===== config.mk =====
export PLATFORM = ihp-sg13g2
export DESIGN_NAME = mini_alu_mux
export DESIGN_NICKNAME = d
export VERILOG_FILES = /design/src/rtl/mini_alu_pkg.sv /design/src/rtl/mini_alu_core.sv /design/src/rtl/mini_alu_mux.sv
export SDC_FILE = /design/constraint.sdc
export NUM_CORES = 1
export LEC_CHECK = 0
export BUFFER_PORTS_ARGS = -buffer_cell sg13g2_buf_4
export CORE_AREA = 17 17 80 83
export DETAILED_ROUTE_END_ITERATION = 6
export DIE_AREA = 0 0 97 100
export PLACE_DENSITY = 0.67
export SYNTH_ARGS = -nofsm -noshare
export SYNTH_HDL_FRONTEND = slang
export SYNTH_SLANG_ARGS = --single-unit
export TNS_END_PERCENT = 1

===== constraint.sdc =====
create_clock -name clk -period 2.15 [get_ports clk]
set_input_delay 0 -clock clk [delete_from_list [all_inputs] [get_ports clk]]
set_output_delay 0 -clock clk [all_outputs]
set_load 0.01 [all_outputs]

===== src/rtl/mini_alu_pkg.sv =====
// Shared definitions for the registered mini ALU.
// Optional flag outputs are compiled in with the MINI_ALU_FLAGS_EN macro.
package mini_alu_pkg;

  // Default operand/result width (supported range 2..32)
  localparam int MINI_ALU_WIDTH = 5;

  // Operation select encoding
  typedef enum logic [2:0] {
    OP_ADD  = 3'b000,
    OP_SUB  = 3'b001,
    OP_AND  = 3'b010,
    OP_OR   = 3'b011,
    OP_XOR  = 3'b100,
    OP_NOTA = 3'b101,
    OP_SHL  = 3'b110,
    OP_SHR  = 3'b111
  } op_e;

endpackage


===== src/rtl/mini_alu_core.sv =====
// Combinational mini ALU: result and pre-register carry for the selected op.
// All results are truncated to WIDTH; operands are unsigned.
module mini_alu_core
  import mini_alu_pkg::*;
#(
  parameter int WIDTH = MINI_ALU_WIDTH
) (
  input  logic [2:0]       sel,
  input  logic [WIDTH-1:0] ina,
  input  logic [WIDTH-1:0] inb,
  output logic [WIDTH-1:0] result,
  output logic             carry
);

  op_e            op;
  logic [WIDTH:0] sum;
  logic [WIDTH:0] diff;

  assign op   = op_e'(sel);
  // One extra bit holds the ADD carry-out / SUB borrow (set exactly when ina < inb)
  assign sum  = {1'b0, ina} + {1'b0, inb};
  assign diff = {1'b0, ina} - {1'b0, inb};

  // Select the operation result and its carry
  always_comb begin
    result = '0;
    carry  = 1'b0;
    case (op)
      OP_ADD:  begin result = sum[WIDTH-1:0];  carry = sum[WIDTH];  end
      OP_SUB:  begin result = diff[WIDTH-1:0]; carry = diff[WIDTH]; end
      OP_AND:  result = ina & inb;
      OP_OR:   result = ina | inb;
      OP_XOR:  result = ina ^ inb;
      OP_NOTA: result = ~ina;
      OP_SHL:  begin result = {ina[WIDTH-2:0], 1'b0}; carry = ina[WIDTH-1]; end
      OP_SHR:  begin result = {1'b0, ina[WIDTH-1:1]}; carry = ina[0];       end
      default: begin result = '0; carry = 1'b0; end
    endcase
  end

endmodule


===== src/rtl/mini_alu_mux.sv =====
// Registered 8-function mini ALU. out reflects sel/ina/inb sampled at the
// previous rising edge. Define MINI_ALU_FLAGS_EN to add registered carry/zero.
module mini_alu_mux
  import mini_alu_pkg::*;
#(
  parameter int WIDTH = MINI_ALU_WIDTH
) (
  input  logic             clk,
  input  logic             rst_n,
  input  logic [2:0]       sel,
  input  logic [WIDTH-1:0] ina,
  input  logic [WIDTH-1:0] inb,
`ifdef MINI_ALU_FLAGS_EN
  output logic             carry,
  output logic             zero,
`endif
  output logic [WIDTH-1:0] out
);

  logic [WIDTH-1:0] core_result;
  logic             core_carry;

  mini_alu_core #(.WIDTH(WIDTH)) u_core (
    .sel    (sel),
    .ina    (ina),
    .inb    (inb),
    .result (core_result),
    .carry  (core_carry)
  );

  // Result register; synchronous reset wins over any operation
  always_ff @(posedge clk) begin
    if (!rst_n) out <= '0;
    else        out <= core_result;
  end

`ifdef MINI_ALU_FLAGS_EN
  // Flag registers, updated on the same edge as out
  always_ff @(posedge clk) begin
    if (!rst_n) begin
      carry <= 1'b0;
      zero  <= 1'b0;
    end else begin
      carry <= core_carry;
      zero  <= (core_result == '0);
    end
  end
`else
  // Carry is produced by the shared core but has no consumer in this build
  logic carry_unused;
  assign carry_unused = core_carry;
`endif

endmodule


# Yosys cells after proc, flatten, opt, wreduce, memory -nomap -nowiden

Cells that the tools add are included.

Register bits after elaboration: 5
Input port bits: 15
Output and inout bits: 5
Logic and storage cells: 16

Add/sub/neg operators: 2
Equal/unequal tests: 7
Muxes and demuxes: 1
Bitwise logic cells: 4
Reduce and logical (&&, ||, !) cells: 1

Operator list:

| operator             | count |
|---|---|
| $pmux W5 S8          | 1 |
| $eq A3 B3 Y1 const B | 4 |
| $eq A3 B2 Y1 const B | 2 |
| $add A5 B5 Y5        | 1 |
| $and A5 B5 Y5        | 1 |
| $not A5 Y5           | 1 |
| $or A5 B5 Y5         | 1 |
| $sub A5 B5 Y5        | 1 |
| $xor A5 B5 Y5        | 1 |
| $eq A3 B1 Y1 const B | 1 |
| $logic_not A3 Y1     | 1 |

# Longest topological paths before layout

Depth after elaboration: 2
Depth in mapped cells: 8
Depth with buffers taken out: 7

# Cells and area by module

A second synthesis with hierarchy kept.

Cell total of the unflattened synthesis: 157
Area total of the unflattened synthesis: 1816.1 µm²

By module, submodules not included:

| module        | instances | cells an instance | area each (µm²) | sequential area each (µm²) |
|---|---|---|---|---|
| mini_alu_core | 1         | 146               | 1518.6          | 0.0 |
| mini_alu_mux  | 1         | 11                | 297.6           | 244.9 |

# Worst setup path after synthesis

No wires, ideal clock.

Path kind: input port to flip-flop
Start point: input port sel[1]
End point: register out[3]
Library setup time: 0.124 ns
Arrival time: 0.886 ns
Required time: 2.026 ns
Path slack: 1.140 ns
Cell stages on the path: 8
Buffers on the path: 1
Cell sequence: buf_8 > or2_2 > o21ai_1 > a221oi_1 > a21oi_1 > o21ai_1 > nand3b_1 > a21oi_1

Longest elaborated chain between the ends: 2
Elaborated cells on any way between the ends: 9
Classes of those cells: eq/ne (7); mux (1); reduce/logical (1)

Ends and longest elaborated chain:

| what                                       | RTL line            | text |
|---|---|---|
| from (decl)                                | mini_alu_mux.sv:10  | `input logic [2:0] sel,` |
| $eq A3 B3 Y1, or another cell as far along | mini_alu_core.sv:28 | `case (op)` |
| $pmux W5 S8 (*)                            | mini_alu_core.sv:28 |  |
| to (signal assigned)                       | mini_alu_mux.sv:34  | `else out <= core_result;` |
| to (decl)                                  | mini_alu_mux.sv:17  | `output logic [WIDTH-1:0] out` |

Mark *: on every way between the ends. The rest lies on a longest branch, timed or not.
A chain may end at the register's enable or synchronous reset.

# Final worst setup path

Start point: input port sel[2]
End point: register out[3]

The elaborated chain is that of the path after synthesis.

==> results.md <==
- Status: completed
- Most used routing layer: Metal2
- Initial Util: 0.367
- Syn Inst Count: 119
- Post-DRT Antenna Nets: 0
- Crit path capture: out[3]
- Postcts setup bufs: 0
- Die height: 100 um
- Final Slew Violations: 0
- Library cells used by synthesis: 28
- Pwr per Cell Area: 181 mW/mm2
- Initial antenna violation count: 0
- Die W: 97 um
- Area Overhead vs Synth: 21.2%
- Leak: 138 nW
- First-pass GRT wire length: 4950 um
- Overflow after GRT: 0
- Crit end category: flip-flop
- Sw frac: 0.277
- Post-synth top area share: 0.177
- Final period util: 0.573
- RSZ-0062 raised after global routing: false
- Mapped Area: 0.00138 mm2
- Max FFs per register: 5
- Switching pwr: 0.0842 mW
- Clock root buffer: buf_2
- Clock share of power: 0.167
- CTS buffer count: 3
- Htree depth: 1
- Tap cells: 0
- DRT Wirelength: 2890 um
- Worst path cell trace: buf_4, buf_1, or2_2, o21ai_1, a221oi_1, a21oi_1, o21ai_1, nand3b_1, a21oi_1
- Slew @ Worst Pin: 0.281 ns
- Most used DFF post-synth: dfrbpq_1
- Top Ports: 20
- Power share of the sequential group: 0.454
- Pins over their fanout limit: 0
- Dominant cell type by area after synthesis: dfrbpq_1
- Number of global-route vias before repair: 836
- Routability Congestion: 0.526
- CTS Sinks: 5
- Highest clock rate: 0.811 GHz
- Kind of critical path: in -> reg
- Via/cell ratio: 5.81
- Crit path time final: 1.23 ns
- Routed vias: 842
- Peak supply drop: 0.453 mV
- # hold bufs at CTS: 0
- Combinational share of power: 0.380
- Largest net degree at the start of global routing: 9
- IO buf count: 19
- FF+latch count, synth: 5
- Startpoint types: input port
- Antenna cells: 0
- Detail Placement HPWL: 2440 um
- All-Layer GR Usage: 0.0456
- Crit path DAT: 1.24 ns
- Slew HR: 0.888
- DR WL/cell: 20.0 um
- Mean post-synth cell area: 11.6 um2
- Setup TNS: 0 ns
- Share of cells above drive strength 1: 0.166
- Worst path slowest cell: a221oi_1
- Power, Total: 0.304 mW
- Nets: 161
- Grt Metal4 use: 0
- Hold Vio Cnt, Final: 0
- HP Class: in -> reg
- DRC: 0
- Dominant cell by count in the synthesized netlist: o21ai_1
- Pre-antenna DRT Iters: 4
- Synth area leaders: dfrbpq_1, o21ai_1, xnor2_1
- Clock-pin slew on the worst setup and hold paths: 0.04 ns
- Post-cts gate resize count: 0
- Worst Path Max Fanout: 8
- Largest registers: out: 5 flops
- CTS tree: done
- Metal2 GRT Util: 0.124
- Core area: 0.00377 mm2
- # rows: 16
- Synth cell count leaders: o21ai_1, a21oi_1, nor2_1, inv_1, xnor2_1
- Clk buf depth: 2
- Metal3 Track Usage GR: 0.0672
- Required time of the critical path: 2.16 ns
- Max-cap violations: 0
- Largest register by flop count: out
- Seq/Total Area, Yosys: 0.177
- DIE AREA: 0.00970 mm2
- Slowest stage delay, CP: 0.29 ns
- Ys Warns: 1
- # setup viols final: 0
- Setup crit start: sel[2]
- 1st-iter DRT viols: 100
- Cell-internal power: 0.220 mW
==> worst min-delay path by stage <==
stage	to	startpoint	slack (ns)	cells past startpoint
finish	out[1]	inb[1]	0.12	3
global route	out[2]	rst_n	0.13	3
CTS	out[1]	inb[1]	0.12	3
detailed placement	out[0]	out[0]	0.23	1
global placement	out[4]	out[4]	0.23	1
floorplan	out[1]	rst_n	0.15	2
==> cell families (layout without fill, tap and decap cells) <==
| logic type | Yosys count | count (layout) | synth area share |
|---|---|---|---|
| and+or+nand+nor | 43 | 43 | 0.283 |
| AOI/OAI and AO/OA | 38 | 38 | 0.279 |
| buffers and inverters | 19 | 41 | 0.114 |
| xor gates and xnor gates | 11 | 11 | 0.115 |
| DFF | 5 | 5 | 0.177 |
| muxes | 2 | 2 | 0.0262 |
| other | 1 | 5 | 0.00524 |
==> power by group through the flow <==
stage          combinational (mW)  clock [mW]  sequential [mW]
2_1_floorplan              0.0729           0            0.141
3_3_place_gp                0.112           0            0.139
3_5_place_dp                0.115           0            0.139
4_1_cts                     0.116      0.0520            0.138
5_1_grt                     0.130      0.0593            0.138
6_report                    0.115      0.0507            0.138
==> cells in the final DEF, fill, tap and decap left out, types with 6 or more instances in the layout <==
| cell | count |
|---|---|
| a21oi_1 | 12 |
| a221oi_1 | 6 |
| buf_1 | 9 |
| buf_4 | 19 |
| inv_1 | 10 |
| nand2_1 | 7 |
| nor2_1 | 10 |
| o21ai_1 | 15 |
| xnor2_1 | 8 |
==> through the flow <==
step,cell area [um2],util,hold WS (ns),std cells,setup WS [ns]
finish,1680,0.445,0.119,145,0.918
CTS,1680,0.445,0.118,145,0.921
global placement,1650,0.436,0.226,141,0.849
global route,1680,0.445,0.131,145,0.766
floorplan,1410,-,0.151,123,1.14
detailed placement,1650,0.436,0.225,141,0.776
==> area by class of cell <==
class / instances / area [um2]
clock buffer: 3 / 27.2
timing repair buffer: 28 / 341
fill: 248 / 2100
multi-input combinational: 94 / 974
sequential: 5 / 245
inverter: 9 / 49.0
clock inverter: 1 / 5.44
tie: 5 / 36.3
==> layer usage <==
layer | wire [um] | vias to the layer above
Metal5 | 0 | -
Metal4 | 78 | 0
Metal3 | 1310 | 20
Metal2 | 1500 | 352
Metal1 | - | 470
==> worst max-delay path: cells and delay by family <==
family	cells	cell delay, ns
AO/OA/AOI/OAI	5	0.74
buffers and inverters	2	0.25
AND/OR/NAND/NOR	2	0.25
Note: power is estimated with default switching activity, not from simulation.
